<file path="config.mk">
export PLATFORM = asap7
export DESIGN_NAME = serial_adder_n
export DESIGN_NICKNAME = d
export VERILOG_FILES = /design/src/rtl/serial_adder_n.sv
export SDC_FILE = /design/constraint.sdc
export NUM_CORES = 1
export LEC_CHECK = 0
export ABC_AREA = 1
export BUFFER_PORTS_ARGS = -buffer_cell BUFx2_ASAP7_75t_R
export CORE_MARGIN = 3
export CORE_UTILIZATION = 51
export CORNER = TC
export CTS_CLUSTER_SIZE = 40
export DETAILED_ROUTE_END_ITERATION = 6
export HOLD_SLACK_MARGIN = 2.0
export PLACE_DENSITY = 0.87
export REMOVE_ABC_BUFFERS = 1
export SLEW_MARGIN = 20
export SYNTH_ARGS = -nofsm -noshare
export SYNTH_HDL_FRONTEND = slang
export SYNTH_SLANG_ARGS = --single-unit
</file>
<file path="constraint.sdc">
# times in ps, capacitances in fF
create_clock -name clk -period 210 [get_ports clk]
set_input_delay 21 -clock clk [delete_from_list [all_inputs] [get_ports clk]]
set_output_delay 21 -clock clk [all_outputs]
set_load 2 [all_outputs]
</file>
<file path="src/rtl/serial_adder_n.sv">
// Bit-serial adder/subtractor: one full-adder slice plus a registered carry,
// processing LSB first, WIDTH clocks per operation.
module serial_adder_n #(
  parameter int WIDTH = 8
) (
  input  logic             clk,
  input  logic             rst,
  input  logic             i_start,
  input  logic             i_sub,
  input  logic [WIDTH-1:0] i_a,
  input  logic [WIDTH-1:0] i_b,
  input  logic             i_cin,
  output logic             o_busy,
  output logic             o_done,
  output logic [WIDTH-1:0] o_sum,
  output logic             o_cout,
  output logic             o_ovf
);

  localparam int CW = (WIDTH > 1) ? $clog2(WIDTH) : 1;
  localparam logic [CW-1:0] LAST = CW'(WIDTH - 1);

  typedef enum logic [1:0] {
    S_IDLE,
    S_RUN,
    S_DONE
  } state_t;

  state_t r_state;
  state_t w_state_next;

  logic [WIDTH-1:0] r_opa;
  logic [WIDTH-1:0] r_opb;
  logic [WIDTH-1:0] r_sum;
  logic [CW-1:0]    r_count;
  logic             r_carry;
  logic             r_cout;
  logic             r_ovf;

  logic w_accept;
  logic w_step;
  logic w_last;
  logic w_s;
  logic w_c;

  // Single full-adder slice on the current LSBs.
  assign w_s = r_opa[0] ^ r_opb[0] ^ r_carry;
  assign w_c = (r_opa[0] & r_opb[0]) | (r_opa[0] & r_carry) | (r_opb[0] & r_carry);

  assign w_last = (r_count == LAST);

  always_ff @(posedge clk or posedge rst) begin
    if (rst) begin
      r_state <= S_IDLE;
    end else begin
      r_state <= w_state_next;
    end
  end

  always_comb begin
    w_state_next = r_state;
    w_accept     = 1'b0;
    w_step       = 1'b0;
    case (r_state)
      S_IDLE: begin
        if (i_start) begin
          w_accept     = 1'b1;
          w_state_next = S_RUN;
        end
      end
      S_RUN: begin
        w_step = 1'b1;
        if (w_last) begin
          w_state_next = S_DONE;
        end
      end
      S_DONE: begin
        if (i_start) begin
          w_accept     = 1'b1;
          w_state_next = S_RUN;
        end else begin
          w_state_next = S_IDLE;
        end
      end
      default: begin
        w_state_next = S_IDLE;
      end
    endcase
  end

  // Subtraction is a + ~b + 1, so the inversion and forced carry are applied at load.
  always_ff @(posedge clk or posedge rst) begin
    if (rst) begin
      r_opa   <= '0;
      r_opb   <= '0;
      r_sum   <= '0;
      r_count <= '0;
      r_carry <= 1'b0;
      r_cout  <= 1'b0;
      r_ovf   <= 1'b0;
    end else if (w_accept) begin
      r_opa   <= i_a;
      r_opb   <= i_sub ? ~i_b : i_b;
      r_carry <= i_sub ? 1'b1 : i_cin;
      r_count <= '0;
      r_sum   <= '0;
      r_cout  <= 1'b0;
      r_ovf   <= 1'b0;
    end else if (w_step) begin
      r_opa   <= {1'b0, r_opa[WIDTH-1:1]};
      r_opb   <= {1'b0, r_opb[WIDTH-1:1]};
      r_sum   <= {w_s, r_sum[WIDTH-1:1]};
      r_carry <= w_c;
      r_count <= r_count + CW'(1);
      if (w_last) begin
        // r_carry here is the carry into the MSB.
        r_cout <= w_c;
        r_ovf  <= r_carry ^ w_c;
      end
    end
  end

  assign o_busy = (r_state == S_RUN);
  assign o_done = (r_state == S_DONE);
  assign o_sum  = r_sum;
  assign o_cout = r_cout;
  assign o_ovf  = r_ovf;

endmodule

</file>
<file path="asap7_excerpts/config.mk">
# Some lines of asap7/config.mk
# The design's config.mk overrides what is set with ?=.
export DONT_USE_CELLS          = *x1p*_ASAP7* *xp*_ASAP7*
export DONT_USE_CELLS          += SDF* ICG*
export PLACE_DENSITY ?= 0.60
export MIN_ROUTING_LAYER       ?= M2
export MIN_CLK_ROUTING_LAYER   ?= M4
export MAX_ROUTING_LAYER       ?= M7
</file>
<file path="asap7_excerpts/tech.lef">
# Some lines of asap7/lef/asap7_tech_1x_201209.lef
LAYER M1
  TYPE ROUTING ;
  DIRECTION VERTICAL ;
  PITCH 0.036 ;
  WIDTH 0.018 ;
END M1
LAYER M2
  TYPE ROUTING ;
  DIRECTION HORIZONTAL ;
  WIDTH 0.018 ;
  PITCH 0.045 0.036 ;
END M2
LAYER M3
  TYPE ROUTING ;
  DIRECTION VERTICAL ;
  PITCH 0.036 ;
  WIDTH 0.018 ;
END M3
LAYER M4
  TYPE ROUTING ;
  DIRECTION HORIZONTAL ;
  PITCH 0.048 ;
  WIDTH 0.024 ;
END M4
LAYER M5
  TYPE ROUTING ;
  DIRECTION VERTICAL ;
  PITCH 0.048 ;
  WIDTH 0.024 ;
END M5
LAYER M6
  TYPE ROUTING ;
  DIRECTION HORIZONTAL ;
  PITCH 0.064 ;
  WIDTH 0.032 ;
END M6
LAYER M7
  TYPE ROUTING ;
  DIRECTION VERTICAL ;
  PITCH 0.064 ;
  WIDTH 0.032 ;
  TYPE ROUTING ;
  DIRECTION VERTICAL ;
END M7
# Some lines of asap7/lef/asap7sc7p5t_28_R_1x_220121a.lef
SITE asap7sc7p5t
  CLASS CORE ;
  SIZE 0.054 BY 0.270 ;
END asap7sc7p5t
</file>
<file path="asap7_excerpts/setRC.tcl">
# Some lines of asap7/setRC.tcl
# kohm/um and fF/um, for estimates until the routed wires are extracted.
set_layer_rc -layer M2 -resistance 4.62311E-02 -capacitance 1.84542E-01
set_layer_rc -layer M3 -resistance 3.63251E-02 -capacitance 1.53955E-01
set_layer_rc -layer M4 -resistance 2.03083E-02 -capacitance 1.89434E-01
set_layer_rc -layer M5 -resistance 1.93005E-02 -capacitance 1.71593E-01
set_layer_rc -layer M6 -resistance 1.18619E-02 -capacitance 1.76146E-01
set_layer_rc -layer M7 -resistance 1.25311E-02 -capacitance 1.47030E-01
set_wire_rc -signal -resistance 3.23151E-02 -capacitance 1.73323E-01
set_wire_rc -clock -resistance 5.13971E-02 -capacitance 1.44549E-01
</file>
<file path="asap7_excerpts/cells.lib">
/* Excerpt of the cell library that the flow read, with its values unchanged. It holds, for a
   selection of cell families, the type with the most total area after synthesis (run 1). Some cells
   of the worst setup path after synthesis (run 1) are included. Some of that path's arcs have their
   delay table, in full. Further tables are examples, with their first few index points only. Units
   and nominal conditions, the same in each file, are given once. Other cells, attributes and tables
   are omitted. */
/* asap7/lib/NLDM/asap7sc7p5t_AO_RVT_TT_nldm_211120.lib.gz */
library (asap7sc7p5t_AO_RVT_TT_nldm_211120) {
  delay_model : table_lookup;
  capacitive_load_unit (1,ff);
  leakage_power_unit : "1pW";
  time_unit : "1ps";
  voltage_unit : "1V";
  input_threshold_pct_fall : 50;
  input_threshold_pct_rise : 50;
  nom_temperature : 25;
  nom_voltage : 0.7;
  output_threshold_pct_fall : 50;
  output_threshold_pct_rise : 50;
  slew_lower_threshold_pct_fall : 10;
  slew_lower_threshold_pct_rise : 10;
  slew_upper_threshold_pct_fall : 90;
  slew_upper_threshold_pct_rise : 90;
  operating_conditions (PVT_0P7V_25C) {
    process : 1;
    temperature : 25;
    voltage : 0.7;
  }
  cell (AO22x2_ASAP7_75t_R) {
    area : 0.1458;
    leakage_power () {
      value : 189.949;
    }
    pin (Y) {
      direction : output;
      function : "(A1 * A2) + (B1 * B2)";
    }
    pin (A1) {
      direction : input;
      capacitance : 0.510194;
      rise_capacitance : 0.510194;
      fall_capacitance : 0.509148;
    }
    pin (A2) {
      direction : input;
      capacitance : 0.558678;
      rise_capacitance : 0.552116;
      fall_capacitance : 0.558678;
    }
    pin (B1) {
      direction : input;
      capacitance : 0.546109;
      rise_capacitance : 0.546109;
      fall_capacitance : 0.537744;
    }
    pin (B2) {
      direction : input;
      capacitance : 0.584891;
      rise_capacitance : 0.584861;
      fall_capacitance : 0.584891;
    }
  }
}
/* asap7/lib/NLDM/asap7sc7p5t_OA_RVT_TT_nldm_211120.lib.gz */
library (asap7sc7p5t_OA_RVT_TT_nldm_211120) {
  cell (OAI21x1_ASAP7_75t_R) {
    area : 0.11664;
    leakage_power () {
      value : 140.085;
    }
    pin (Y) {
      direction : output;
      function : "(!A1 * !A2) + (!B)";
    }
    pin (A1) {
      direction : input;
      capacitance : 1.1124;
      rise_capacitance : 1.1124;
      fall_capacitance : 1.09705;
    }
    pin (A2) {
      direction : input;
      capacitance : 0.952497;
      rise_capacitance : 0.952497;
      fall_capacitance : 0.952422;
    }
    pin (B) {
      direction : input;
      capacitance : 1.25069;
      rise_capacitance : 1.24855;
      fall_capacitance : 1.25069;
    }
  }
}
/* asap7/lib/NLDM/asap7sc7p5t_SEQ_RVT_TT_nldm_220123.lib */
library (asap7sc7p5t_SEQ_RVT_TT_nldm_220123) {
  lu_table_template (delay_template_7x7) {
    variable_1 : input_net_transition;
    variable_2 : total_output_net_capacitance;
  }
  power_lut_template (passive_power_template_7x1) {
    variable_1 : input_transition_time;
  }
  cell (DFFASRHQNx1_ASAP7_75t_R) {
    area : 0.37908;
    leakage_power () {
      value : 288.555;
    }
    pin (QN) {
      direction : output;
      function : "IQN";
      timing () {
        related_pin : "CLK";
        timing_sense : non_unate;
        timing_type : rising_edge;
        cell_fall (delay_template_7x7) {
          index_1 ("5, 10, 20, 40, 80, 160, 320");
          index_2 ("0.72, 1.44, 2.88, 5.76, 11.52, 23.04, 46.08");
          values ( \
            "52.3163, 58.133, 67.2161, 80.6453, 102.26, 141.037, 216.121", \
            "54.0278, 59.8579, 68.9454, 82.3745, 103.994, 142.767, 217.848", \
            "57.3852, 63.2169, 72.3062, 85.7377, 107.359, 146.133, 221.215", \
            "63.0432, 68.8819, 77.9739, 91.4094, 113.046, 151.79, 226.828", \
            "71.2421, 77.1001, 86.1947, 99.6339, 121.274, 160.028, 235.072", \
            "82.509, 88.3227, 97.4044, 110.844, 132.466, 171.227, 246.26", \
            "97.6352, 103.419, 112.47, 125.896, 147.549, 186.348, 261.403" \
          );
        }
      }
    }
    pin (CLK) {
      direction : input;
      capacitance : 0.462899;
      rise_capacitance : 0.462899;
      fall_capacitance : 0.461096;
      internal_power () {
        when : "(!D * !RESETN * !SETN * !QN)";
        rise_power (passive_power_template_7x1) {
          index_1 ("5, 10");
          values ( \
            "0.267014, 0.264108" \
          );
        }
      }
    }
    pin (D) {
      direction : input;
      capacitance : 0.561679;
      rise_capacitance : 0.561679;
      fall_capacitance : 0.558755;
    }
    pin (RESETN) {
      direction : input;
      capacitance : 0.73979;
      rise_capacitance : 0.73979;
      fall_capacitance : 0.737324;
    }
    pin (SETN) {
      direction : input;
      capacitance : 1.07945;
      rise_capacitance : 1.07724;
      fall_capacitance : 1.07945;
    }
    ff (IQN,IQNN) {
      clear : "!SETN";
      clocked_on : "CLK";
      next_state : "!D";
      preset : "!RESETN";
    }
  }
}
/* asap7/lib/NLDM/asap7sc7p5t_SIMPLE_RVT_TT_nldm_211120.lib.gz */
library (asap7sc7p5t_SIMPLE_RVT_TT_nldm_211120) {
  lu_table_template (delay_template_7x7_x1) {
    variable_1 : input_net_transition;
    variable_2 : total_output_net_capacitance;
  }
  cell (AND2x2_ASAP7_75t_R) {
    area : 0.08748;
    pin (Y) {
      direction : output;
      function : "(A * B)";
      timing () {
        related_pin : "A";
        timing_sense : positive_unate;
        timing_type : combinational;
        cell_fall (delay_template_7x7_x1) {
          index_1 ("5, 10, 20, 40, 80, 160, 320");
          index_2 ("1.44, 2.88, 5.76, 11.52, 23.04, 46.08, 92.16");
          values ( \
            "19.9919, 23.1239, 28.4419, 38.1415, 57.0317, 94.551, 169.473", \
            "21.725, 24.9537, 30.1952, 40.002, 58.8645, 96.4032, 171.287", \
            "25.4196, 28.5315, 33.8085, 43.554, 62.4467, 99.9708, 174.893", \
            "32.0602, 35.2617, 40.5906, 50.3558, 69.2527, 106.786, 181.715", \
            "42.0096, 45.4473, 51.0381, 60.9304, 79.8153, 117.313, 192.227", \
            "56.0245, 59.8294, 65.762, 75.786, 94.7709, 132.358, 207.182", \
            "75.3548, 79.7091, 86.2756, 96.7841, 115.751, 153.2, 228.1" \
          );
        }
      }
    }
    pin (A) {
      direction : input;
      capacitance : 0.483326;
      rise_capacitance : 0.483326;
      fall_capacitance : 0.470103;
    }
    pin (B) {
      direction : input;
      capacitance : 0.526322;
      rise_capacitance : 0.526025;
      fall_capacitance : 0.526322;
    }
  }
  cell (NAND2x1_ASAP7_75t_R) {
    area : 0.08748;
    leakage_power () {
      value : 91.2355;
    }
    pin (Y) {
      direction : output;
      function : "(!A) + (!B)";
    }
    pin (A) {
      direction : input;
      capacitance : 0.990183;
      rise_capacitance : 0.990183;
      fall_capacitance : 0.953971;
    }
    pin (B) {
      direction : input;
      capacitance : 0.990331;
      rise_capacitance : 0.988843;
      fall_capacitance : 0.990331;
    }
  }
}
</file>
# --- Word-level counts from Yosys, hierarchy flattened ---
# Cells that the tools add are included.
op_classes:
  n_addsub: 1
  muxes: 25
  bitwise_logic: 9
  n_eq_ne: 5
  n_reduce_logical: 6
ops:
  columns: ["operator", "n"]
  rows:
  - ["$mux W8", 7]
  - ["$mux W1", 13]
  - ["$not A8 Y8", 1]
  - ["$mux W3", 2]
  - ["$pmux W2 S3", 1]
  - ["$mux W2", 2]
  - ["$reduce_and A2 Y1", 2]
  - ["$reduce_bool A2 Y1", 2]
  - ["$add A3 B1 Y3 const B", 1]
  - ["$and A1 B1 Y1", 3]
  - ["$eq A3 B3 Y1 const B", 1]
  - ["$xor A1 B1 Y1", 3]
  - ["$eq A2 B1 Y1 const B", 1]
  - ["$eq A2 B2 Y1 const B", 1]
  - ["$logic_not A2 Y1", 1]
  - ["$ne A2 B1 Y1 const B", 1]
  - ["$ne A2 B2 Y1 const B", 1]
  - ["$or A1 B1 Y1", 2]
  - ["$reduce_or A2 Y1", 1]
word_totals:
  regBits: 32
  inputBits: 21
  word_cells: 54

# --- Logic depth before layout (Yosys ltp) ---
# Gate-level depths: netlist (run 1).
logic_depth:
  word_depth: 7
  mapped_depth: 6

# --- Worst setup path before layout (run 1) ---
# Ideal clock, no wire load.
synth_timing:
  path_kind: "flip-flop to flip-flop"
  from: "register r_state[0]"
  to: "register r_opb[3]"
  path_stages_with_launch: 5
  period_less_slack_ps: 225.2
  t_required_ps: 186.2
  n_path_buf: 1
  arrival_ps: 201.4
  path_slack_ps: -15.2
  path_cell_list: "DFFASRHQNx1 AND2x2 BUFx4f OR3x1 OAI21x1"
synth_via:
  elab_chain_cells: 4
  elab_cells_between_ends: 8
  cone_classes: "2 x eq/ne; 3 x mux; 3 x reduce/logical"
synth_lines:
  columns: ["item", "line", "text"]
  rows:
  - ["start: declaration", "29", "state_t r_state;"]
  - ["start signal: assignment", "56", "r_state <= w_state_next;"]
  - ["$eq A2 B2 Y1 or $logic_not A2 Y1 (tied branches)", "64", "case (r_state)"]
  - ["$reduce_or A2 Y1 (no line)", null, null]
  - ["$mux W1", null, null]
  - ["$mux W8 or $reduce_bool A2 Y1 (tied branches)", null, null]
  - ["end signal: assignment", "103", "r_opb <= i_sub ? ~i_b : i_b;"]
  - ["end signal: assignment", "111", "r_opb <= {1'b0, r_opb[WIDTH-1:1]};"]
  - ["end: declaration", "33", "logic [WIDTH-1:0] r_opb;"]
# Parallel ways exist; a longest one is shown, timed or not.
# A chain may end at the register's enable or synchronous reset.

# --- Worst setup path after layout (run 1) ---
layout_timing:
  from: "register r_state[0]"
  to: "output port o_done"
layout_via:
  elab_chain_cells: 1
layout_lines:
  columns: ["item", "line", "text"]
  rows:
  - ["$eq A2 B2 Y1", "124", "assign o_done = (r_state == S_DONE);"]
  - ["end: declaration", "14", "output logic o_done,"]
# Every way passes these cells.

# --- The excerpt's cells in the synthesized netlist (run 1) ---
synth_cell_usage:
  columns: ["cell", "n", "total_area_um2"]
  rows:
  - ["DFFASRHQNx1", 32, 12.131]
  - ["OAI21x1", 14, 1.633]
  - ["NAND2x1", 14, 1.225]
  - ["AO22x2", 8, 1.166]
  - ["AND2x2", 1, 0.087]
  - ["other types (23)", 93, 9.433]
  - ["total", 162, 25.675]

# --- Worst setup path after synthesis (run 1), arc by arc ---
# Ideal clock, no wire load.
synth_launch:
  path_kind: "flip-flop to flip-flop"
  launch_clock_arrival_ps: 0.0
synth_arcs:
  columns: ["cell", "pins", "edges", "in_slew_ps", "fanout", "output_load_fF", "arc_delay_ps"]
  rows:
  - ["DFFASRHQNx1", "CLK->QN", "rise->fall", 0.0, 6, 7.69, 86.2]
  - ["AND2x2", "A->Y", "fall->fall", 68.3, 4, 4.70, 46.0]
  - ["BUFx4f", "A->Y", "fall->fall", 22.1, 10, 7.18, 27.9]
  - ["OR3x1", "B->Y", "fall->fall", 16.8, 1, 1.25, 32.8]
  - ["OAI21x1", "B->Y", "fall->rise", 15.6, 1, 0.56, 8.6]
synth_capture:
  arrival_ps: 201.4
  t_required_ps: 186.2
  path_slack_ps: -15.2

==> impl_metrics.tcl, run 1 <==
set metrics [dict create \
    top_layer "M5" \
    start_kind "flop" \
    final-setup-viol-count 22 \
    fmax_mhz 4480 \
    layout_common_cells "BUFx2, DFFASRHQNx1, TIEHIx1, BUFx3, INVx1" \
    m3_length_um 287 \
    grt_max_degree 33 \
    synth_ff_type "DFFASRHQNx1" \
    layout_setup_ws_ps -13.3 \
    crit_required_ps 189 \
    synth_seq_area_share_pct 47.2 \
    clock_latency_ps 52 \
    syn_avg_cell_area_um2 0.158 \
    slew_headroom_pct 70.5 \
    antenna_cells 0 \
    drv_cap 0 \
    path_max_fanout 3 \
    wl_m4_um 82 \
    finalClockSkew_ps 4.99 \
    dp_hpwl_um 415 \
    leakagePower_nw 26.5 \
    root_buffer "BUFx2" \
    rsz0062_at_grt "true" \
    cts_buffer_depth 2 \
    endpoint_kind "primary output" \
    dp_slack_ps -5.76 \
    drt-initial-drc-count 25 \
    start_util_pct 54.2 \
    tightest_slew_ps 94.2 \
    gp_congestion 0.498 \
    peakVddDrop_uv 8000 \
    die_w_um 13.1 \
    clk_pin_slew_ps 33 \
    cts_tree "built" \
    cp.arrival_ps 202 \
    drive_gt1_share_pct 46.1 \
    htreeDepth 2 \
    hp-class "in2reg" \
    synthArstFlopShare_pct 100 \
    p_total_w 0.00118 \
    violations "negative setup slack" \
    status "finished, violations left" \
    coreArea_um2 47.4 \
    nNetsFinal 301 \
    grt.overflow.total 0 \
    grt_pass1_wl_um 910 \
    fin_crit_sh_pct 106 \
    drc 0 \
    syn_to_final_growth_pct 41.9 \
    grt_usage_pct 4.15 \
    crit_top_cell "BUFx6f" \
    vias_per_cell 5.68 \
    final_max_slew_viol_count 0 \
    drt-total-wl_um 569 \
    p_per_area_nw_per_um2 32400 \
    yosysWarningCount 1 \
    numCtsBuffers 5 \
    io_buffer_count 32 \
    hold_viol_final 0 \
    grt_pass1_vias 1922 \
    wl_m2_um 176 \
    synth_cell_types 28 \
    avgRoutedWirePerCell_um 1.72 \
    synth_cells 162 \
    fp.dieArea_um2 171 \
    path_cells "BUFx3 > INVx4 > BUFx6f > NOR2x2 > BUFx6f" \
    clkSinkCount 32 \
    ant_nets 0 \
    synth_area_um2 25.7 \
    rows 25 \
    chipHeight_um 13.1 \
    top_level_ports 33 \
    vias 1875 \
    dr.pass1.iters 3 \
    critPathKind "reg2out" \
    min_period_ps 223 \
    slowest_delay_ps 71 \
    fillers 201 \
    worst_path_max_delay_cell "DFFASRHQNx1" \
    layout_commonest_cell "BUFx2" \
    ys_ff_latch 32 \
]
-- kinds of logic after synthesis --
| group | after synthesis | synth area share [%] |
|---|---|---|
| AO/OA/AOI/OAI | 46 | 22.0 |
| AND/OR/NAND/NOR | 43 | 16.8 |
| flip-flops | 32 | 47.2 |
| buffers and inverters | 31 | 7.95 |
| XOR/XNOR | 8 | 5.00 |
| adder cells (fa/ha/maj) | 1 | 0.795 |
| other | 1 | 0.170 |
-- metal layers --
metal | GRT usage [%] | vias up
M7 | 0 | -
M6 | 0 | 0
M5 | 1.46 | 0
M4 | 2.85 | 18
M3 | 8.31 | 112
M2 | 7.67 | 1019
M1 | - | 726
-- critical path, delay by kind of cell (launching register included) --
family                 cells  cell delay, ps
and+or+nand+nor            1               8
buffers and inverters      4              71
DFF                        1              70
-- stage by stage --
step / hold WS [ps] / setup TNS [ps] / util, % / cells / cell area (um^2)
floorplan: 26.8 / -847 / - / 185 / 26.1
global placement: 45.1 / 0 / 68.4 / 291 / 32.4
detailed placement: 46.0 / -33.4 / 68.4 / 291 / 32.4
CTS: 2.72 / -293 / 75.2 / 326 / 35.6
global route: 3.12 / -290 / 76.9 / 330 / 36.4
finish: 5.76 / -140 / 76.9 / 330 / 36.4
-- state kept, by name (all words and copies together), names as in the netlist --
signal   cells
r_carry      1
r_opa        8
r_opb        8
o_cout       1
r_count      3
o_sum        8
o_ovf        1
r_state      2
-- layout make-up --
| cell class | instances | area, um^2 | share of cell area, % |
|---|---|---|---|
| Multi-Input combinational cell | 98 | 11.6 | 31.9 |
| Tie cell | 32 | 1.40 | 3.84 |
| Timing Repair Buffer | 87 | 7.77 | 21.3 |
| Clock buffer | 8 | 0.948 | 2.60 |
| Inverter | 23 | 1.08 | 2.96 |
| Tap cell | 50 | 1.46 | 4.00 |
| Sequential cell | 32 | 12.1 | 33.3 |
-- synth_stat cells, types with 3 or more instances --
cell type / n / area (um^2)
OR3x1: 6 / 0.525
AO21x1: 5 / 0.437
NAND2x1: 14 / 1.22
XOR2x2: 6 / 0.962
AOI22x1: 6 / 0.875
OAI22x1: 3 / 0.437
INVx1: 21 / 0.919
NOR2x1: 11 / 0.962
AOI21x1: 6 / 0.700
OA21x2: 4 / 0.408
BUFx3: 3 / 0.262
DFFASRHQNx1: 32 / 12.1
NOR2x2: 4 / 0.583
AO22x2: 8 / 1.17
NAND2x2: 3 / 0.437
OAI21x1: 14 / 1.63
-- what timing repair did --
item,in CTS,in global routing
resized for setup,7,8
hold buffers,18,1
pin swaps,5,3
endpoints found under the setup margin,21,31
setup buffers,9,3
hold endpoints to repair,32,1
-- path summary, 6_finish.rpt --
kind | start | end | slack (ps) | cells past startpoint
setup / recovery | r_state[0] | o_done | -13 | 5
hold / removal | i_cin | r_carry | 6 | 4
hold reg to reg | r_opb[7] | r_opb[7] | 54 | 1
min in group asynchronous | rst | o_sum[2] | 17 | 4
max in group asynchronous | rst | r_opb[1] | 165 | 4
setup reg to reg | r_state[0] | r_count[0] | -12 | 7
-- report_power, final --
group          switching [W]  leakage, nW  internal, W
logic               0.000354         20.0     0.000350
registers          0.0000473         5.32     0.000287
clock network      0.0000627         1.19    0.0000797
total               0.000464         26.5     0.000716
Power figures use the tool's default switching activity.
==> run 2: changes to the inputs <==
==> constraint.sdc (replaced) <==
# times in ps, capacitances in fF
create_clock -name clk -period 210 [get_ports clk]
set_input_delay 42 -clock clk [delete_from_list [all_inputs] [get_ports clk]]
set_output_delay 42 -clock clk [all_outputs]
set_load 2 [all_outputs]
==> run 2 against run 1 <==
  * The run still ends with negative setup slack unresolved
  * Global-route usage decreased by 0.15 points
  * Critical path type unchanged
  * Via count decreased by 3.4%
  * Die area unchanged
  * Non-clock buffer count decreased by 16
  * Worst hold slack improved by 0.64 ps
  * Largest cell class unchanged
  * Critical path depth unchanged
  * Worst setup slack got worse by 17 ps
  * Highest routed layer unchanged
==> impl_metrics.tcl, run 2 (synthesized netlist as in run 1, its figures left out) <==
set metrics [dict create \
    io_buffer_count 32 \
    r2r_slack_ps -30 \
    antenna_cells 0 \
    final_cells 314 \
    vias_per_cell 5.77 \
    ant_nets 0 \
    grt_pass1_wl_um 864 \
    p_sw_w 0.000464 \
    fillers 230 \
    layout_commonest_cell "BUFx2" \
    leakagePower_nw 25.7 \
    cts_buffer_depth 2 \
    dp.cells 290 \
    p_per_area_nw_per_um2 32700 \
    final-setup-viol-count 22 \
    grt_max_degree 33 \
    rows 25 \
    drt-total-wl_um 549 \
    path_max_fanout 3 \
    status "finished, violations left" \
    die_w_um 13.1 \
    numCtsBuffers 5 \
    dp_hpwl_um 405 \
    grt_pass1_vias 1758 \
    violations "negative setup slack" \
    layout_common_cells "BUFx2, DFFASRHQNx1, TIEHIx1, BUFx3, INVx1" \
    min_from "i_a[4]" \
    hp-class "in2reg" \
    fp.dieArea_um2 171 \
    drt-initial-drc-count 31 \
    tightest_slew_ps 98.8 \
    finalClockSkew_ps 4.51 \
    slew_headroom_pct 69.1 \
    endpoint_kind "primary output" \
    hold_viol_final 0 \
    drv_cap 0 \
    dr.pass1.iters 2 \
    syn_to_final_growth_pct 38.2 \
    coreArea_um2 47.4 \
    peakVddDrop_uv 7890 \
    htreeDepth 2 \
    critPathKind "reg2out" \
    cts_hold_buf 0 \
    start_util_pct 54.2 \
    hold_path_depth 3 \
    top_level_ports 33 \
    grt.overflow.total 0 \
    crit_required_ps 168 \
    fin_tns_setup_ps -410 \
    vias 1811 \
    p_clk_share_pct 9.2 \
    cp.arrival_ps 198 \
    layout_setup_ws_ps -30.3 \
    drive_gt1_share_pct 44.3 \
    reg2reg_depth 7 \
    gp_congestion 0.489 \
    fin_crit_sh_pct 114 \
    p_comb_share_pct 62.2 \
    nNetsFinal 285 \
    fmax_mhz 4160 \
    min_period_ps 240 \
    worstHoldEndpoint "r_opa[4]" \
    cts_tree "built" \
    clock_latency_ps 51 \
    avgRoutedWirePerCell_um 1.75 \
    sw_frac_of_total_pct 40.0 \
    start_kind "flop" \
    seqPwrFrac_pct 28.6 \
    reg2reg_from "r_state[0]" \
    clk_pin_slew_ps 30 \
    chipHeight_um 13.1 \
    clkSinkCount 32 \
    r2r-end "r_opb[7]" \
    intPower_w 0.000697 \
    grt_usage_pct 4.00 \
    final_max_slew_viol_count 0 \
    drc 0 \
    rsz0062_at_grt "true" \
    root_buffer "BUFx2" \
]
run 2: changes by cell type in the layout (fill, tap and decap cells not counted):
cell / delta
BUFx2: -17
NOR2x1: -5
BUFx10: -2
BUFx4f: +1
AND2x4: +1
NAND2x2: -1
AND2x2: -1
NOR2x2: +5
NAND2x1: +1
BUFx6f: +2
run 2: metal layers:
metal  vias to the layer above  track usage [%]  routed length (um)
M7                           -                0                   0
M6                           0                0                   0
M5                           0             1.70                  28
M4                          21             2.69                  77
M3                          98             7.70                 268
M2                         998             7.57                 175
M1                         694                -                   -
run 2: worst max-delay path by stage:
| stage | startpoint | to | slack (ps) | depth (start not counted) |
|---|---|---|---|---|
| 2_1_floorplan | r_state[0] | o_cout | -54 | 4 |
| 3_3_place_gp | r_state[0] | r_opb[0] | -1 | 6 |
| 3_5_place_dp | r_state[0] | r_opb[0] | -7 | 6 |
| 4_1_cts | r_state[0] | o_done | -31 | 5 |
| 5_1_grt | r_state[0] | o_done | -37 | 5 |
| 6_report | r_state[0] | o_done | -30 | 5 |
run 2: repair_timing:
item                                    4_1_cts  5_1_grt
gates cloned                                  0        0
setup buffers                                 9        9
pin swaps                                     3       13
resized for setup                            10       16
endpoints found under the setup margin        5       30
run 2: worst max-delay path: stages (launching register included):
cell,delay [ps]
DFFASRHQNx1,69
BUFx6f,27
INVx4,8
BUFx6f,15
NOR2x2,8
BUFx6f,18
run 2: final cells by class:
| class | count | area (um^2) | share of cell area [%] |
|---|---|---|---|
| well taps | 50 | 1.46 | 4.11 |
| inverters | 23 | 1.08 | 3.04 |
| flip-flops and latches | 32 | 12.1 | 34.2 |
| multi-input cells | 98 | 11.9 | 33.6 |
| tie cells | 32 | 1.40 | 3.95 |
| repair buffers | 71 | 6.79 | 19.2 |
| clock buffers | 8 | 0.685 | 1.93 |
run 2: metrics by stage:
step | util (%) | power (W) | hold slack (ps) | setup slack, ps | instance area [um^2]
floorplan | - | 0.000757 | 47.8 | -54.5 | 26.1
global placement | 68.1 | 0.000931 | 54.7 | -1.03 | 32.3
detailed placement | 68.1 | 0.000940 | 56.4 | -6.99 | 32.3
CTS | 72.0 | 0.00111 | 5.42 | -31.0 | 34.1
global route | 74.9 | 0.00121 | 3.97 | -36.5 | 35.5
finish | 74.9 | 0.00116 | 6.39 | -30.3 | 35.5
run 2: power groups by stage:
stage	Sequential (W)	Combinational [W]	Clock (W)
global route	0.000336	0.000755	0.000114
finish	0.000332	0.000721	0.000107
floorplan	0.000344	0.000413	0
CTS	0.000333	0.000664	0.000109
detailed placement	0.000339	0.000601	0
global placement	0.000336	0.000595	0
